File: config.mk
export PLATFORM = ihp-sg13g2
export DESIGN_NAME = rr_sel_arbiter_flat
export DESIGN_NICKNAME = d
export VERILOG_FILES = /design/src/rtl/rr_sel_arbiter_if.sv /design/src/rtl/rr_sel_arbiter.sv /design/src/flat_wrapper.sv
export SDC_FILE = /design/constraint.sdc
export NUM_CORES = 1
export LEC_CHECK = 0
export BUFFER_PORTS_ARGS = -buffer_cell sg13g2_buf_1
export CELL_PAD_IN_SITES_DETAIL_PLACEMENT = 0
export CELL_PAD_IN_SITES_GLOBAL_PLACEMENT = 2
export CORE_AREA = 25 25 88 91
export CTS_BUF_LIST = sg13g2_buf_4 sg13g2_buf_8
export DETAILED_ROUTE_END_ITERATION = 16
export DIE_AREA = 0 0 113 116
export PLACE_DENSITY = 0.87
export SYNTH_ARGS = -nofsm -noshare
export SYNTH_HDL_FRONTEND = slang
export SYNTH_SLANG_ARGS = --single-unit
File: constraint.sdc
create_clock -name clk -period 2.3 [get_ports clk]
set_input_delay 0.46 -clock clk [delete_from_list [all_inputs] [get_ports clk]]
set_output_delay 0.46 -clock clk [all_outputs]
set_load 0.01 [all_outputs]
File: src/rtl/rr_sel_arbiter_if.sv
`default_nettype none
// ============================================================================
//  Module   : rr_sel_arbiter_if
//  Purpose  : Handshake bundle for rr_sel_arbiter (two request streams + out).
//  Revision : 1.0  initial release
// ============================================================================
interface rr_sel_arbiter_if #(
   parameter int DATA_W = 8
);
   logic              a_valid;
   logic [DATA_W-1:0] a_data;
   logic              a_ready;
   logic              b_valid;
   logic [DATA_W-1:0] b_data;
   logic              b_ready;
   logic              out_valid;
   logic [DATA_W-1:0] out_data;
   logic              out_ready;
   logic              sel;

   // slave is the arbiter's view; master is the sources/sink side
   modport slave (
      input  a_valid, a_data, b_valid, b_data, out_ready,
      output a_ready, b_ready, out_valid, out_data, sel
   );
   modport master (
      output a_valid, a_data, b_valid, b_data, out_ready,
      input  a_ready, b_ready, out_valid, out_data, sel
   );
endinterface
`default_nettype wire

File: src/rtl/rr_sel_arbiter.sv
`default_nettype none
// ============================================================================
//  Module   : rr_sel_arbiter
//  Purpose  : Two-input round-robin / fixed-priority arbiter with a registered
//             output word and mux select for the downstream 2:1 mux.
//  Revision : 1.0  initial release
// ============================================================================
module rr_sel_arbiter #(
   parameter int DATA_W = 8,
   parameter bit FAIR   = 1'b1
) (
   input  logic              clk,
   input  logic              rst_n,
   rr_sel_arbiter_if.slave   bus
);

   logic              out_valid_q, out_valid_d;
   logic [DATA_W-1:0] out_data_q,  out_data_d;
   logic              sel_q,       sel_d;
   logic              last_grant_q, last_grant_d;
   logic              load;
   logic              grant_a;
   logic              grant_b;

   always_comb begin
      // Gating with rst_n keeps both readies low while reset is asserted.
      load    = rst_n && (!out_valid_q || bus.out_ready);
      grant_a = load && bus.a_valid &&
                (!bus.b_valid || !FAIR || last_grant_q);
      grant_b = load && bus.b_valid &&
                (!bus.a_valid || (FAIR && !last_grant_q));

      out_valid_d  = out_valid_q;
      out_data_d   = out_data_q;
      sel_d        = sel_q;
      last_grant_d = last_grant_q;

      if (grant_a) begin
         out_valid_d  = 1'b1;
         out_data_d   = bus.a_data;
         sel_d        = 1'b0;
         last_grant_d = 1'b0;
      end else if (grant_b) begin
         out_valid_d  = 1'b1;
         out_data_d   = bus.b_data;
         sel_d        = 1'b1;
         last_grant_d = 1'b1;
      end else if (load) begin
         out_valid_d  = 1'b0;
      end
   end

   always_ff @(posedge clk or negedge rst_n) begin
      if (!rst_n) begin
         out_valid_q  <= 1'b0;
         out_data_q   <= '0;
         sel_q        <= 1'b0;
         last_grant_q <= 1'b1;
      end else begin
         out_valid_q  <= out_valid_d;
         out_data_q   <= out_data_d;
         sel_q        <= sel_d;
         last_grant_q <= last_grant_d;
      end
   end

   assign bus.a_ready   = grant_a;
   assign bus.b_ready   = grant_b;
   assign bus.out_valid = out_valid_q;
   assign bus.out_data  = out_data_q;
   assign bus.sel       = sel_q;

endmodule
`default_nettype wire

File: src/flat_wrapper.sv
// flat-port wrapper written by rule: the top's interface ports become plain ports
module rr_sel_arbiter_flat 
#(
   parameter int DATA_W = 8,
   parameter bit FAIR   = 1'b1
)
  (clk, rst_n, bus_a_valid, bus_a_data, bus_b_valid, bus_b_data, bus_out_ready, bus_a_ready, bus_b_ready, bus_out_valid, bus_out_data, bus_sel);
  rr_sel_arbiter_if #(.DATA_W(DATA_W)) bus_i ();
  input  logic clk;
  input  logic rst_n;
  input wire logic [$bits(bus_i.a_valid)-1:0] bus_a_valid;
  input wire logic [$bits(bus_i.a_data)-1:0] bus_a_data;
  input wire logic [$bits(bus_i.b_valid)-1:0] bus_b_valid;
  input wire logic [$bits(bus_i.b_data)-1:0] bus_b_data;
  input wire logic [$bits(bus_i.out_ready)-1:0] bus_out_ready;
  output wire logic [$bits(bus_i.a_ready)-1:0] bus_a_ready;
  output wire logic [$bits(bus_i.b_ready)-1:0] bus_b_ready;
  output wire logic [$bits(bus_i.out_valid)-1:0] bus_out_valid;
  output wire logic [$bits(bus_i.out_data)-1:0] bus_out_data;
  output wire logic [$bits(bus_i.sel)-1:0] bus_sel;
  assign bus_i.a_valid = bus_a_valid;
  assign bus_i.a_data = bus_a_data;
  assign bus_i.b_valid = bus_b_valid;
  assign bus_i.b_data = bus_b_data;
  assign bus_i.out_ready = bus_out_ready;
  assign bus_a_ready = bus_i.a_ready;
  assign bus_b_ready = bus_i.b_ready;
  assign bus_out_valid = bus_i.out_valid;
  assign bus_out_data = bus_i.out_data;
  assign bus_sel = bus_i.sel;
  rr_sel_arbiter #(.DATA_W(DATA_W), .FAIR(FAIR)) u_core (.clk(clk), .rst_n(rst_n), .bus(bus_i));
endmodule
File: ihp-sg13g2_excerpts/config.mk
# Some lines of ihp-sg13g2/config.mk
# The design's config.mk overrides what is set with ?=.
export DONT_USE_CELLS += \
sg13g2_lgcp_1 \
sg13g2_sighold \
sg13g2_slgcp_1 \
sg13g2_dfrbp_2
export MIN_ROUTING_LAYER    ?= Metal2
export MAX_ROUTING_LAYER    ?= Metal5
File: ihp-sg13g2_excerpts/tech.lef
# Some lines of ihp-sg13g2/lef/sg13g2_tech.lef
LAYER Metal1
  TYPE ROUTING ;
  DIRECTION HORIZONTAL ;
  PITCH 0.42 ;
  WIDTH 0.16 ;
END Metal1
LAYER Metal2
  TYPE ROUTING ;
  DIRECTION VERTICAL ;
  PITCH 0.48 ;
  WIDTH 0.20 ;
END Metal2
LAYER Metal3
  TYPE ROUTING ;
  DIRECTION HORIZONTAL ;
  PITCH 0.42 ;
  WIDTH 0.20 ;
END Metal3
LAYER Metal4
  TYPE ROUTING ;
  DIRECTION VERTICAL ;
  PITCH 0.48 ;
  WIDTH 0.20 ;
END Metal4
LAYER Metal5
  TYPE ROUTING ;
  DIRECTION HORIZONTAL ;
  PITCH 0.42 ;
  WIDTH 0.20 ;
END Metal5
# Some lines of ihp-sg13g2/lef/sg13g2_stdcell.lef
SITE CoreSite
  CLASS CORE ;
  SIZE 0.48 BY 3.78 ;
END CoreSite
File: ihp-sg13g2_excerpts/setRC.tcl
# Some lines of ihp-sg13g2/setRC.tcl
# Resistance in kohm and capacitance in pF, per um of wire. Final timing uses extracted values instead.
set_layer_rc -layer Metal2 -resistance 2.53519E-03 -capacitance 1.69121E-04
set_layer_rc -layer Metal3 -resistance 1.54329E-03 -capacitance 1.82832E-04
set_layer_rc -layer Metal4 -resistance 6.31424E-04 -capacitance 1.66454E-04
set_layer_rc -layer Metal5 -resistance 6.84051E-04 -capacitance 8.57431E-05
set_wire_rc -signal -resistance 2.07259E-03 -capacitance 1.73072E-04
set_wire_rc -clock -resistance 2.48603E-03 -capacitance 1.44812E-04
File: ihp-sg13g2_excerpts/cells.lib
/* Excerpt of the cell library that the flow read, with its values unchanged. It holds, for a
   selection of cell families, the type with the most instances after synthesis (run 1). It also
   covers part of the worst setup path after synthesis (run 1). Some of that path's arcs have their
   delay table, in full. Other cells, attributes and tables are omitted. */
/* ihp-sg13g2/lib/sg13g2_stdcell_typ_1p20V_25C.lib */
library (sg13g2_stdcell_typ_1p20V_25C) {
  delay_model : table_lookup;
  capacitive_load_unit (1,pf);
  leakage_power_unit : "1pW";
  time_unit : "1ns";
  voltage_unit : "1V";
  input_threshold_pct_fall : 50;
  input_threshold_pct_rise : 50;
  nom_temperature : 25;
  nom_voltage : 1.2;
  output_threshold_pct_fall : 50;
  output_threshold_pct_rise : 50;
  slew_lower_threshold_pct_fall : 20;
  slew_lower_threshold_pct_rise : 20;
  slew_upper_threshold_pct_fall : 80;
  slew_upper_threshold_pct_rise : 80;
  operating_conditions (sg13g2_stdcell_typ_1p20V_25C) {
    process : 1;
    temperature : 25;
    voltage : 1.2;
  }
  lu_table_template (TIMING_DELAY_7x7ds1) {
    variable_1 : input_net_transition;
    variable_2 : total_output_net_capacitance;
  }
  cell (sg13g2_a22oi_1) {
    area : 10.8486;
    cell_leakage_power : 138.865;
    pin (Y) {
      direction : "output";
      function : "!((A1*A2)+(B1*B2))";
      max_capacitance : 0.3;
    }
    pin (A1) {
      direction : "input";
      capacitance : 0.00310361;
    }
    pin (A2) {
      direction : "input";
      capacitance : 0.00309569;
    }
    pin (B1) {
      direction : "input";
      capacitance : 0.00303787;
    }
    pin (B2) {
      direction : "input";
      capacitance : 0.00301539;
    }
  }
  cell (sg13g2_buf_16) {
    area : 45.36;
    pin (X) {
      direction : "output";
      function : "A";
      max_capacitance : 4.8;
      timing () {
        related_pin : "A";
        timing_sense : positive_unate;
        timing_type : combinational;
        cell_rise (TIMING_DELAY_7x7ds1) {
          index_1 ("0.0186, 0.0966, 0.174, 0.3294, 0.6408, 1.263, 2.5074");
          index_2 ("0.001, 0.3744, 0.624, 1.0368, 1.728, 2.88, 4.8");
          values ( \
            "0.0559696, 0.129942, 0.174003, 0.246122, 0.366899, 0.567565, 0.901839", \
            "0.09361, 0.168776, 0.212744, 0.284899, 0.405533, 0.606663, 0.940961", \
            "0.118026, 0.195208, 0.238981, 0.311206, 0.431669, 0.632459, 0.966917", \
            "0.153532, 0.234971, 0.278392, 0.350112, 0.470125, 0.670778, 1.00496", \
            "0.20233, 0.294003, 0.336776, 0.408536, 0.527923, 0.72739, 1.06152", \
            "0.267844, 0.375442, 0.419163, 0.490642, 0.60992, 0.808407, 1.14129", \
            "0.357741, 0.487835, 0.534002, 0.609052, 0.728364, 0.926306, 1.25873" \
          );
        }
      }
    }
    pin (A) {
      direction : "input";
      capacitance : 0.0170499;
    }
  }
  cell (sg13g2_dfrbpq_1) {
    area : 48.9888;
    cell_leakage_power : 510.516;
    pin (Q) {
      direction : "output";
      function : "IQ";
      max_capacitance : 0.3;
    }
    pin (CLK) {
      direction : "input";
      capacitance : 0.00276968;
    }
    pin (D) {
      direction : "input";
      capacitance : 0.00141962;
    }
    pin (RESET_B) {
      direction : "input";
      capacitance : 0.00508666;
    }
    ff (IQ,IQN) {
      clear : "RESET_B'";
      clocked_on : "CLK";
      next_state : "D";
    }
  }
  cell (sg13g2_inv_1) {
    area : 5.4432;
    cell_leakage_power : 63.0032;
    pin (Y) {
      direction : "output";
      function : "!(A)";
      max_capacitance : 0.3;
    }
    pin (A) {
      direction : "input";
      capacitance : 0.00286745;
    }
  }
  cell (sg13g2_nand2b_1) {
    area : 9.072;
    cell_leakage_power : 128.618;
    pin (Y) {
      direction : "output";
      function : "!(!A_N*B)";
      max_capacitance : 0.3;
    }
    pin (A_N) {
      direction : "input";
      capacitance : 0.00224218;
    }
    pin (B) {
      direction : "input";
      capacitance : 0.00302537;
    }
  }
  cell (sg13g2_nand2b_2) {
    area : 14.5152;
    pin (Y) {
      direction : "output";
      function : "!(!A_N*B)";
      max_capacitance : 0.6;
      timing () {
        related_pin : "A_N";
        timing_sense : positive_unate;
        timing_type : combinational;
        cell_rise (TIMING_DELAY_7x7ds1) {
          index_1 ("0.0186, 0.0966, 0.174, 0.3294, 0.6408, 1.263, 2.5074");
          index_2 ("0.001, 0.0468, 0.078, 0.1296, 0.216, 0.36, 0.6");
          values ( \
            "0.0679004, 0.13623, 0.179769, 0.251552, 0.371601, 0.570745, 0.902864", \
            "0.107314, 0.176272, 0.219833, 0.291523, 0.411156, 0.610886, 0.943022", \
            "0.133942, 0.204032, 0.247426, 0.319054, 0.438709, 0.63826, 0.970171", \
            "0.172589, 0.24539, 0.288625, 0.359612, 0.479198, 0.677945, 1.0105", \
            "0.227716, 0.306691, 0.349367, 0.420226, 0.53914, 0.737793, 1.06937", \
            "0.300297, 0.393859, 0.437776, 0.508459, 0.626295, 0.824276, 1.15468", \
            "0.395982, 0.512954, 0.56183, 0.633135, 0.750151, 0.946037, 1.2761" \
          );
        }
      }
    }
    pin (A_N) {
      direction : "input";
      capacitance : 0.00219968;
    }
    pin (B) {
      direction : "input";
      capacitance : 0.00561566;
    }
  }
}
== Word level (Yosys, flattened, before mapping) ==
Index checks and enable logic that the tools add are counted.

* Add/sub/neg operators: 0
* Multiply operators: 0
* Div/mod/pow operators: 0
* $lt $le $gt $ge: 0
* Equal/unequal tests: 0
* Shift-type cells: 0
* Multiplexer cells: 7
* Bitwise logic cells: 0
* Reductions and logical operators: 14

{| class="wikitable"
|+ Operators with widths
! operator !! number
|-
| two-way mux 8 bit || 2
|-
| logical AND 1 bit || 5
|-
| two-way mux 1 bit || 5
|-
| logical NOT 1 bit || 4
|-
| logical OR 1 bit || 3
|-
| nonzero test 3 bit || 1
|-
| nonzero test 2 bit || 1
|}

* Register bits after elaboration: 11
* Bits in latches: 0
* Bits in writable memories: 0
* Memory bits (read-only): 0
* Output and inout bits: 12
* Logic and storage cells: 25
* Memories: 0

== Logic depth before layout (Yosys ltp) ==
Gate-level depths: netlist (run 1).

* Depth in word-level cells: 7
* Gate-level depth with buffers: 6

== Worst setup path after synthesis (run 1) ==
OpenSTA, ideal clock, no wires.

* Path kind: input to output
* Start point: input bus_out_ready
* End point: output bus_a_ready
* Arrival time: 869 ps
* Required time: 1840 ps
* Slack: 971 ps
* Stages: 4
* Cell sequence: nand2b_2 and4_1 buf_8 buf_16

* Longest elaborated chain between the ends: 4

{| class="wikitable"
|+ Ends and longest elaborated chain
! item !! line !! text
|-
| start, declared || flat_wrapper.sv:15 || <nowiki>input wire logic [$bits(bus_i.out_ready)-1:0] bus_out_ready;</nowiki>
|-
| logical OR 1 bit || rr_sel_arbiter.sv:27 || <nowiki>load = rst_n && (!out_valid_q || bus.out_ready);</nowiki>
|-
| logical AND 1 bit || rr_sel_arbiter.sv:27 ||
|-
| logical AND 1 bit (2 in series) || rr_sel_arbiter.sv:28 || <nowiki>grant_a = load && bus.a_valid &&</nowiki>
|-
| end, declared || flat_wrapper.sv:16 || <nowiki>output wire logic [$bits(bus_i.a_ready)-1:0] bus_a_ready;</nowiki>
|}

No other way between the ends.

== Worst setup path after layout (run 1) ==
* Start point: input rst_n
* End point: output bus_a_ready

* Longest elaborated chain between the ends: 3

{| class="wikitable"
|+ Ends and longest elaborated chain
! item !! line !! text
|-
| start, declared || flat_wrapper.sv:10 || <nowiki>input logic rst_n;</nowiki>
|-
| logical AND 1 bit || rr_sel_arbiter.sv:27 ||
|-
| logical AND 1 bit (2 in series) || rr_sel_arbiter.sv:28 ||
|}

No other way between the ends.

== Use of the excerpt's cells after synthesis (run 1) ==
{| class="wikitable"
|+ Instances and area
! cell type !! number !! total area (µm²)
|-
| dfrbpq_1 || 11 || 538.9
|-
| inv_1 || 10 || 54.4
|-
| a22oi_1 || 8 || 86.8
|-
| nand2b_1 || 8 || 72.6
|-
| buf_16 || 1 || 45.4
|-
| nand2b_2 || 1 || 14.5
|-
| other types (9) || 24 || 250.4
|-
| total || 63 || 1062.9
|}

== Cell delays on the worst setup path before layout (run 1) ==
OpenSTA, ideal clock, no wires.

* Path kind: input to output
* Input arrival: 0.4600 ns

{| class="wikitable"
|+ Arc by arc
! cell type !! arc !! edges !! input transition (ns) !! fanout !! load capacitance (pF) !! cell delay (ns)
|-
| nand2b_2 || A_N -> Y || rise -> rise || 0.0000 || 4 || 0.0118 || 0.0746
|-
| and4_1 || C -> X || rise -> rise || 0.0422 || 1 || 0.0087 || 0.1729
|-
| buf_8 || A -> X || rise -> rise || 0.0606 || 9 || 0.0355 || 0.0898
|-
| buf_16 || A -> X || rise -> rise || 0.0328 || 10 || 0.0439 || 0.0714
|}

* Arrival time: 0.8687 ns
* Required time: 1.8400 ns
* Slack: 0.9713 ns

==> results of run 1 <==
## stage by stage
stage / utilization (%) / setup slack [ns] / power (mW) / instances / hold slack, ns
finish: 32.17 / 0.6939 / 0.4951 / 101 / 0.2979
global route: 32.17 / 0.6362 / 0.5231 / 101 / 0.3192
CTS: 32.17 / 0.6811 / 0.5023 / 101 / 0.2992
global placement: 30.95 / 0.7253 / 0.4093 / 97 / 0.2858
floorplan: - / 0.9713 / 0.3745 / 63 / 0.2818
detailed placement: 30.95 / 0.6861 / 0.4121 / 97 / 0.2894
## flip-flops by register name, indices dropped and copies added, names as in the netlist
signal and flops:
u_core.bus.sel 1, u_core.bus.out_valid 1, u_core.last_grant_q 1, u_core.bus.out_data 8
## worst max-delay path by stage
stage             endpoint  cells past startpoint     startpoint
3_5_place_dp   bus_a_ready                      4          rst_n
6_report       bus_a_ready                      4          rst_n
2_1_floorplan  bus_a_ready                      4  bus_out_ready
4_1_cts        bus_a_ready                      4          rst_n
5_1_grt        bus_a_ready                      4          rst_n
3_3_place_gp   bus_a_ready                      4          rst_n
## cells by family (layout without fill, tap and decap cells)
kind of cell / Yosys count / count (layout) / share of synthesized area, %
DFF: 11 / 11 / 50.70
AOI/OAI and AO/OA: 19 / 19 / 18.58
and+or+nand+nor: 19 / 19 / 16.39
buffers and inverters: 14 / 52 / 14.34
## power by group
group          internal, mW  switching (mW)
registers             0.303          0.0137
clock network        0.0492          0.0402
logic                0.0382          0.0508
## layout make-up
cell class,instances,area [sq um],area share (%)
Timing Repair Buffer,38,275.8,21.38
Clock buffer,3,43.55,3.376
Multi-Input combinational cell,38,372.0,28.83
Inverter,10,54.43,4.219
Sequential cell,11,538.9,41.77
Clock inverter,1,5.443,0.4219
## metal layers
metal | global-route usage [%] | vias to the layer above
Metal1 | - | 296
Metal2 | 6.435 | 212
Metal3 | 4.787 | 2
Metal4 | 0 | 2
Metal5 | 0 | -
## synth_stat cells
cell type,number,area (sq um)
sg13g2_buf_16,1,45.36
sg13g2_a21oi_1,8,72.58
sg13g2_and4_1,1,14.52
sg13g2_a22oi_1,8,86.79
sg13g2_buf_8,1,23.59
sg13g2_nand2_1,5,36.29
sg13g2_or2_1,1,9.072
sg13g2_buf_4,2,29.03
sg13g2_dfrbpq_1,11,538.9
sg13g2_nand2b_1,8,72.58
sg13g2_nand2b_2,1,14.52
sg13g2_a21oi_2,2,29.03
sg13g2_nand3_1,3,27.22
sg13g2_o21ai_1,1,9.072
sg13g2_inv_1,10,54.43
## worst max-delay path, delay by kind of cell
| family | cells | cell delay [ns] |
|---|---|---|
| buf+inv | 3 | 0.41 |
| simple gates | 1 | 0.27 |
==> impl_metrics.sql, run 1 <==
INSERT INTO impl_metrics (metric_group, metric, value, unit) VALUES
('sta', 'report.final.setup_viol', '0', ''),
('critical_path', 'crit_slowest_cell', 'sg13g2_and4_1', ''),
('sta', 'maxSlewHeadroom', '93.30', '%'),
('cells_and_area', 'final_layout_size_suffix_gt1_share', '5.941', '%'),
('sta', 'setup_tns', '0', 'ns'),
('sta', 'worst_slew_pin_slew', '0.1679', 'ns'),
('clock_network', 'worst_setup_hold_path_clk_slew', '0.04', 'ns'),
('cells_and_area', 'finish.net_count', '123', ''),
('die', 'core.rowCount', '17', ''),
('grt', 'grt_remaining_overflow', '0', ''),
('grt', 'via_count_of_the_first_global_routing_pass', '563', ''),
('critical_path', 'critPathRequiredTime', '1.84', 'ns'),
('sta', 'fanout_violations', '0', ''),
('critical_path', 'critical_path.max_fanout', '8', ''),
('cells_and_area', 'flow.area_growth_from_synthesis', '21.33', '%'),
('synth', 'synthDistinctLibCells', '15', ''),
('placement', 'dp_area', '1241', 'sq um'),
('routing', 'drt_iter0_markers', '18', ''),
('sta', 'hold_viol_final', '0', ''),
('synth', 'postSynthCellCount', '63', ''),
('grt', 'grt_start_max_net_pins', '9', ''),
('routing', 'count_of_antenna_violating_nets_left_after_detailed_routing', '0', ''),
('synth', 'synth.net_count', '84', ''),
('die', 'tapcell.inserted', '0', ''),
('cells_and_area', 'fin_area', '1290', 'sq um'),
('grt', 'grt_pass1_wl', '3873', 'um'),
('clock_network', 'cts-buffers-inserted', '3', ''),
('routing', 'route.detailed.drc', '0', ''),
('synth', 'synthesis.area_per_instance', '16.88', 'sq um'),
('critical_path', 'startpoint_of_the_worst_slack_reg_to_reg_timing_path', 'u_core.bus.out_valid', ''),
('cells_and_area', 'commonest_non_fill_non_tap_cells_in_the_layout', 'sg13g2_buf_1, sg13g2_inv_1, sg13g2_dfrbpq_1', ''),
('routing', 'routedWlPerCell', '25.70', 'um'),
('synth', 'yosysWarningCount', '1', ''),
('cells_and_area', 'n_fill_cell', '285', ''),
('placement', 'portBuffers', '32', ''),
('sta', 'final.setup_skew', '0.002226', 'ns'),
('critical_path', 'crit_start_category', 'input port', ''),
('routing', 'metal2_length', '1319', 'um'),
('clock_network', 'clock_tree_root', 'sg13g2_buf_4', ''),
('hold_path', 'hold-path-endpoint', 'u_core.bus.sel', ''),
('clock_network', 'ctsResizeCount', '0', ''),
('synth', 'synth.ff_latch_count', '11', ''),
('clock_network', 'ctsLongestPathBuffers', '2', ''),
('sta', 'period_needed', '1.606', 'ns'),
('routing', 'top_layer_used', 'Metal5', ''),
('routing', 'metal4_wl_post_dr', '0', 'um'),
('flow_run', 'drv.max_cap_violation_count', '0', ''),
('placement', 'dp.final_hpwl', '2263', 'um'),
('die', 'coreArea', '4010', 'sq um'),
('clock_network', 'cts_setup_buffers', '0', ''),
('routing', 'wl', '2596', 'um'),
('synth', 'synth-seq-area-share', '50.70', '%'),
('sta', 'fmax', '0.6226', 'GHz'),
('cells_and_area', 'final_common_cell', 'sg13g2_buf_1', ''),
('clock_network', 'cts_hold_buffers', '0', ''),
('critical_path', 'worst_path_most_repeated_cell', 'sg13g2_buf_1', ''),
('hold_path', 'hold_depth', '2', ''),
('power_and_ir_drop', 'power_leakage', '173.3', 'nW'),
('clock_network', 'cts_max_level', '1', ''),
('critical_path', 'worst-r2r-setup-slack', '1.32', 'ns'),
('routing', 'vias', '512', ''),
('die', 'floorplan.io_pins', '33', ''),
('grt', 'number_of_antenna_violations_at_the_first_check_in_global_routing', '0', ''),
('hold_path', 'holdCritStartpoint', 'u_core.bus.sel', ''),
('hold_path', 'timing.hold.worst.class', 'reg2reg', ''),
('die', 'fp.dieH', '116', 'um'),
('routing', 'viasPerCell', '5.069', ''),
('critical_path', 'regToRegEndpoint', 'u_core.bus.out_data[0]', ''),
('outcome', 'run_status', 'finished, final reports clean', ''),
('grt', 'globalRouteTotalUtil', '2.771', '%'),
('die', 'die_width', '113', 'um');
Note: power is estimated with default switching activity, not from simulation.
==> run 2: changes to the inputs <==
==> constraint.sdc (replaced) <==
create_clock -name clk -period 1.6 [get_ports clk]
set_input_delay 0.32 -clock clk [delete_from_list [all_inputs] [get_ports clk]]
set_output_delay 0.32 -clock clk [all_outputs]
set_load 0.01 [all_outputs]
==> impl_metrics.sql, run 2 (synthesis results as in run 1) <==
INSERT INTO impl_metrics (metric_group, metric, value, unit) VALUES
('critical_path', 'critical_path.max_fanout', '6', ''),
('die', 'die_width', '113', 'um'),
('cells_and_area', 'final_common_cell', 'sg13g2_buf_1', ''),
('critical_path', 'worst_path_most_repeated_cell', 'sg13g2_buf_1', ''),
('routing', 'route.detailed.drc', '0', ''),
('clock_network', 'cts_setup_buffers', '0', ''),
('sta', 'report.final.setup_viol', '0', ''),
('die', 'fp.dieH', '116', 'um'),
('clock_network', 'cts_max_level', '1', ''),
('clock_network', 'cts-buffers-inserted', '3', ''),
('clock_network', 'tritoncts', 'done', ''),
('sta', 'fanout_violations', '0', ''),
('hold_path', 'timing.hold.worst.class', 'reg2reg', ''),
('routing', 'metal3WireLength', '1311', 'um'),
('cells_and_area', 'n_fill_cell', '281', ''),
('routing', 'vias', '533', ''),
('grt', 'globalRouteTotalUtil', '2.795', '%'),
('placement', 'place_congestion', '0.5232', ''),
('placement', 'portBuffers', '32', ''),
('routing', 'drt_iter0_markers', '46', ''),
('clock_network', 'cts_hold_buffers', '0', ''),
('critical_path', 'critPathRequiredTime', '1.28', 'ns'),
('routing', 'routedWlPerCell', '25.40', 'um'),
('power_and_ir_drop', 'power_leakage', '172.9', 'nW'),
('routing', 'wl', '2565', 'um'),
('die', 'initial_utilization', '26.52', '%'),
('critical_path', 'worstSetupEndpointType', 'output pin', ''),
('grt', 'via_count_of_the_first_global_routing_pass', '563', ''),
('clock_network', 'ctsLongestPathBuffers', '2', ''),
('clock_network', 'worstSkewPairLatency', '0.17', 'ns'),
('cells_and_area', 'multi_input_comb_area', '372.0', 'sq um'),
('sta', 'fin_crit_sh', '73.31', '%'),
('grt', 'number_of_antenna_violations_at_the_first_check_in_global_routing', '0', ''),
('cells_and_area', 'register_area', '538.9', 'sq um'),
('routing', 'metal4_wl_post_dr', '5', 'um'),
('cells_and_area', 'n_antenna_cell', '0', ''),
('flow_run', 'drv.max_cap_violation_count', '0', ''),
('outcome', 'run_status', 'finished, final reports clean', ''),
('placement', 'dp_area', '1241', 'sq um'),
('placement', 'dp.final_hpwl', '2237', 'um'),
('routing', 'count_of_antenna_violating_nets_left_after_detailed_routing', '0', ''),
('critical_path', 'crit_slowest_cell', 'sg13g2_and4_1', ''),
('critical_path', 'path_buf_inv', '2', ''),
('die', 'total_die_area', '13110', 'sq um'),
('sta', 'final.setup_skew', '0.003546', 'ns'),
('critical_path', 'setup.worst_path.class', 'in2out', ''),
('die', 'tapcell.inserted', '0', ''),
('sta', 'drv_slew', '0', ''),
('critical_path', 'critPathTopFamily', 'simple AND/OR/NAND/NOR gates', ''),
('power_and_ir_drop', 'post-layout-total-power', '0.7156', 'mW'),
('sta', 'period_needed', '1.173', 'ns'),
('power_and_ir_drop', 'power.density', '554.7', 'nW/um^2'),
('cells_and_area', 'layout.core_utilization', '32.17', '%'),
('sta', 'worst_slew_pin_slew', '0.1622', 'ns'),
('clock_network', 'ctsResizeCount', '0', ''),
('sta', 'setup_tns', '0', 'ns'),
('power_and_ir_drop', 'worst_ir_drop_vdd', '4.097', 'mV'),
('critical_path', 'crit_path_max_cell_delay', '0.24', 'ns'),
('sta', 'rsz_0062_raised_after_global_routing', 'no', ''),
('die', 'core.rowCount', '17', ''),
('cells_and_area', 'final_layout_size_suffix_gt1_share', '5.941', '%'),
('cells_and_area', 'finish.net_count', '123', ''),
('grt', 'grt_start_max_net_pins', '9', ''),
('clock_network', 'tritoncts_num_sinks', '11', ''),
('critical_path', 'path_cells', 'buf_1 -> nand2b_2 -> and4_1 -> buf_1', ''),
('placement', 'dp_worst_slack', '0.3104', 'ns'),
('sta', 'maxSlewHeadroom', '93.53', '%'),
('grt', 'grt_pass1_wl', '3736', 'um'),
('die', 'floorplan.io_pins', '33', ''),
('critical_path', 'crit_start_category', 'input port', ''),
('cells_and_area', 'commonest_non_fill_non_tap_cells_in_the_layout', 'sg13g2_buf_1, sg13g2_inv_1, sg13g2_dfrbpq_1', ''),
('sta', 'hold_viol_final', '0', ''),
('clock_network', 'worst_setup_hold_path_clk_slew', '0.04', 'ns'),
('grt', 'grt_remaining_overflow', '0', ''),
('routing', 'drt_pass1_iterations', '3', ''),
('clock_network', 'clock_tree_root', 'sg13g2_buf_4', ''),
('routing', 'viasPerCell', '5.277', ''),
('routing', 'metal2_length', '1249', 'um'),
('cells_and_area', 'largest_reg_flops', '8', ''),
('cells_and_area', 'fin_area', '1290', 'sq um'),
('critical_path', 'worst_ep_arrival_time', '0.85', 'ns'),
('cells_and_area', 'flow.area_growth_from_synthesis', '21.33', '%'),
('sta', 'finalWorstSetupSlack', '0.4270', 'ns'),
('sta', 'fmax', '0.8525', 'GHz'),
('die', 'coreArea', '4010', 'sq um');
-- run 2: path summary, 6_finish.rpt --
path | startpoint | to | slack [ns] | cells past startpoint
min in group asynchronous | rst_n | u_core.last_grant_q | 0.39 | 1
worst max-delay path | bus_out_ready | bus_a_ready | 0.43 | 4
worst min register to register | u_core.bus.sel | u_core.bus.sel | 0.29 | 2
worst min-delay path | u_core.bus.sel | u_core.bus.sel | 0.29 | 2
worst max register to register | u_core.bus.out_valid | u_core.bus.out_data[5] | 0.62 | 5
max in group asynchronous | rst_n | u_core.bus.out_data[5] | 0.98 | 2
-- run 2: cell type report --
type / count / share of cell area (%)
inverter: 10 / 4.219
multi-input combinational: 38 / 28.83
clock buffer: 3 / 3.376
timing repair buffer: 38 / 21.38
sequential: 11 / 41.77
clock inverter: 1 / 0.4219
-- run 2: per-stage QoR --
| stage | instances | hold WS (ns) |
|---|---|---|
| 2_1_floorplan | 63 | 0.2818 |
| 3_3_place_gp | 97 | 0.2859 |
| 3_5_place_dp | 97 | 0.2882 |
| 4_1_cts | 101 | 0.2982 |
| 5_1_grt | 101 | 0.3085 |
| 6_report | 101 | 0.2945 |
-- run 2: report_power, final --
group,total (mW),switching [mW],internal [mW]
registers,0.455,0.0192,0.435
clock network,0.133,0.0619,0.0709
logic,0.128,0.0731,0.0549
-- run 2: layer usage --
metal   GRT usage [%]  up-vias  share of wire, %
Metal5              0        -                 0
Metal4              0        0              0.19
Metal3          5.123        4                51
Metal2          6.118      234                49
Metal1              -      295                 -
-- run 2: worst min-delay path: cells and delay by family (launching register included) --
kind | cells | cell delay (ns)
AO/OA/AOI/OAI | 1 | 0.05
buffers and inverters | 1 | 0.03
flip-flops | 1 | 0.18
==> run 3: changes to the inputs <==
==> constraint.sdc (replaced) <==
create_clock -name clk -period 1.1 [get_ports clk]
set_input_delay 0.22 -clock clk [delete_from_list [all_inputs] [get_ports clk]]
set_output_delay 0.22 -clock clk [all_outputs]
set_load 0.01 [all_outputs]
==> impl_metrics.sql, run 3 (synthesis results as in run 1) <==
INSERT INTO impl_metrics (metric_group, metric, value, unit) VALUES
('routing', 'drt_pass1_iterations', '4', ''),
('placement', 'dp_area', '1256', 'sq um'),
('cells_and_area', 'final_layout_size_suffix_gt1_share', '5.825', '%'),
('critical_path', 'critPathRequiredTime', '0.88', 'ns'),
('power_and_ir_drop', 'worst_ir_drop_vdd', '7.765', 'mV'),
('grt', 'number_of_antenna_violations_at_the_first_check_in_global_routing', '0', ''),
('outcome', 'run_status', 'finished, final reports clean', ''),
('power_and_ir_drop', 'power_leakage', '171.5', 'nW'),
('sta', 'drv_slew', '0', ''),
('grt', 'grt_remaining_overflow', '0', ''),
('clock_network', 'worstSkewPairLatency', '0.16', 'ns'),
('cells_and_area', 'fin_area', '1305', 'sq um'),
('grt', 'grt_pass1_wl', '4082', 'um'),
('routing', 'metal3WireLength', '1321', 'um'),
('power_and_ir_drop', 'seq_power_share', '64.3', '%'),
('clock_network', 'clock_tree_root', 'sg13g2_buf_4', ''),
('routing', 'routedWlPerCell', '25.08', 'um'),
('routing', 'vias', '533', ''),
('routing', 'metal2_length', '1254', 'um'),
('routing', 'metal4_wl_post_dr', '6', 'um'),
('grt', 'grt_start_max_net_pins', '9', ''),
('routing', 'route.detailed.drc', '0', ''),
('flow_run', 'drv.max_cap_violation_count', '0', ''),
('cells_and_area', 'n_fill_cell', '282', ''),
('clock_network', 'worst_setup_hold_path_clk_slew', '0.04', 'ns'),
('sta', 'period_needed', '0.9725', 'ns'),
('routing', 'wl', '2583', 'um'),
('sta', 'fanout_violations', '0', ''),
('sta', 'fmax', '1.028', 'GHz'),
('sta', 'fin_crit_sh', '88.41', '%'),
('die', 'initial_utilization', '26.52', '%'),
('grt', 'globalRouteTotalUtil', '2.951', '%'),
('placement', 'dp.final_hpwl', '2272', 'um'),
('placement', 'numPlacedInstances', '99', ''),
('sta', 'maxSlewHeadroom', '92.94', '%'),
('critical_path', 'crit_start_category', 'register', ''),
('clock_network', 'cts_setup_buffers', '0', ''),
('clock_network', 'tritoncts', 'done', ''),
('cells_and_area', 'final_common_cell', 'sg13g2_buf_1', ''),
('routing', 'viasPerCell', '5.175', ''),
('sta', 'final.setup_skew', '0.001019', 'ns'),
('clock_network', 'cts_hold_buffers', '0', ''),
('die', 'tapcell.inserted', '0', ''),
('power_and_ir_drop', 'pwr-share-comb', '18.2', '%'),
('die', 'total_die_area', '13110', 'sq um'),
('cells_and_area', 'finish.cell_count_without_fillers', '103', ''),
('routing', 'drt_iter0_markers', '28', ''),
('power_and_ir_drop', 'power.density', '789.1', 'nW/um^2'),
('clock_network', 'cts_max_level', '1', ''),
('power_and_ir_drop', 'clockPowerShare', '17.5', '%'),
('clock_network', 'cts-buffers-inserted', '3', ''),
('critical_path', 'setup.worst_path.class', 'reg2out', ''),
('cells_and_area', 'n_antenna_cell', '0', ''),
('die', 'fp.dieH', '116', 'um'),
('cells_and_area', 'finish.net_count', '125', ''),
('die', 'die_width', '113', 'um'),
('die', 'floorplan.io_pins', '33', ''),
('clock_network', 'ctsResizeCount', '0', ''),
('die', 'core.rowCount', '17', ''),
('cells_and_area', 'multi_input_comb_area', '372.0', 'sq um'),
('grt', 'via_count_of_the_first_global_routing_pass', '588', ''),
('cells_and_area', 'largest_reg_flops', '8', ''),
('sta', 'setup_tns', '0', 'ns'),
('sta', 'hold_viol_final', '0', ''),
('placement', 'place_congestion', '0.5251', ''),
('cells_and_area', 'commonest_non_fill_non_tap_cells_in_the_layout', 'sg13g2_buf_1, sg13g2_inv_1, sg13g2_dfrbpq_1', ''),
('sta', 'worst_slew_pin_slew', '0.1770', 'ns'),
('hold_path', 'timing.hold.worst.class', 'in2reg', ''),
('placement', 'portBuffers', '32', ''),
('power_and_ir_drop', 'net-switching-power', '0.2116', 'mW'),
('power_and_ir_drop', 'sw_frac_of_total', '20.55', '%'),
('routing', 'count_of_antenna_violating_nets_left_after_detailed_routing', '0', ''),
('clock_network', 'tritoncts_num_sinks', '11', ''),
('sta', 'rsz_0062_raised_after_global_routing', 'no', ''),
('cells_and_area', 'flow.area_growth_from_synthesis', '22.70', '%'),
('clock_network', 'ctsLongestPathBuffers', '2', ''),
('critical_path', 'critical_path.max_fanout', '4', ''),
('sta', 'report.final.setup_viol', '0', ''),
('power_and_ir_drop', 'p_int', '0.8177', 'mW'),
('critical_path', 'worstSetupEndpointType', 'output pin', ''),
('critical_path', 'worst_ep_arrival_time', '0.75', 'ns'),
('cells_and_area', 'register_area', '538.9', 'sq um'),
('die', 'coreArea', '4010', 'sq um');
==> run 3: worst paths after layout <==
check,to,slack [ns],cells past startpoint,from
max in group asynchronous,u_core.bus.out_data[0],0.57,2,rst_n
min in group asynchronous,u_core.bus.out_data[4],0.40,2,rst_n
worst min register to register,u_core.bus.out_data[3],0.30,2,u_core.bus.out_data[3]
worst min-delay path,u_core.bus.out_data[0],0.22,3,bus_b_data[0]
worst max-delay path,bus_b_ready,0.13,4,u_core.bus.out_valid
worst max register to register,u_core.bus.out_data[7],0.17,5,u_core.bus.out_valid
==> run 3: area by class of cell <==
| class | count | share of cell area [%] |
|---|---|---|
| Multi-Input combinational cell | 38 | 28.51 |
| Timing Repair Buffer | 40 | 22.25 |
| Clock buffer | 3 | 3.338 |
| Clock inverter | 1 | 0.4172 |
| Sequential cell | 11 | 41.31 |
| Inverter | 10 | 4.172 |
==> run 3: power by group through the flow <==
stage	clock (mW)	combinational, mW	sequential [mW]
finish	0.180	0.187	0.662
global route	0.206	0.220	0.672
CTS	0.186	0.195	0.663
detailed placement	0	0.196	0.666
global placement	0	0.188	0.668
floorplan	0	0.103	0.680
==> run 3: per-layer routing <==
metal / track usage, % / up-vias / share of wire, %
Metal1: - / 299 / -
Metal5: 0 / - / 0
Metal3: 5.459 / 4 / 51
Metal4: 0 / 0 / 0.23
Metal2: 6.399 / 230 / 49
==> run 3: worst max-delay path, cell delays in order, from the launching register on <==
cell and delay, ns:
sg13g2_dfrbpq_1 0.20, sg13g2_nand2b_2 0.05, sg13g2_nand3_1 0.13, sg13g2_a21oi_1 0.09, sg13g2_buf_1 0.11
==> run 3: metrics by stage <==
stage                     hold WS [ns]  worst slack [ns]  total power [mW]  utilization (%)
final                           0.2250            0.1275             1.029            32.53
after detailed placement        0.2863           0.02162            0.8627            31.31
after CTS                       0.2209            0.1145             1.044            32.53
after floorplan                 0.2818            0.2312            0.7831                -
after global placement          0.2859           0.06246            0.8562            31.31
after global routing            0.2371           0.04522             1.098            32.53
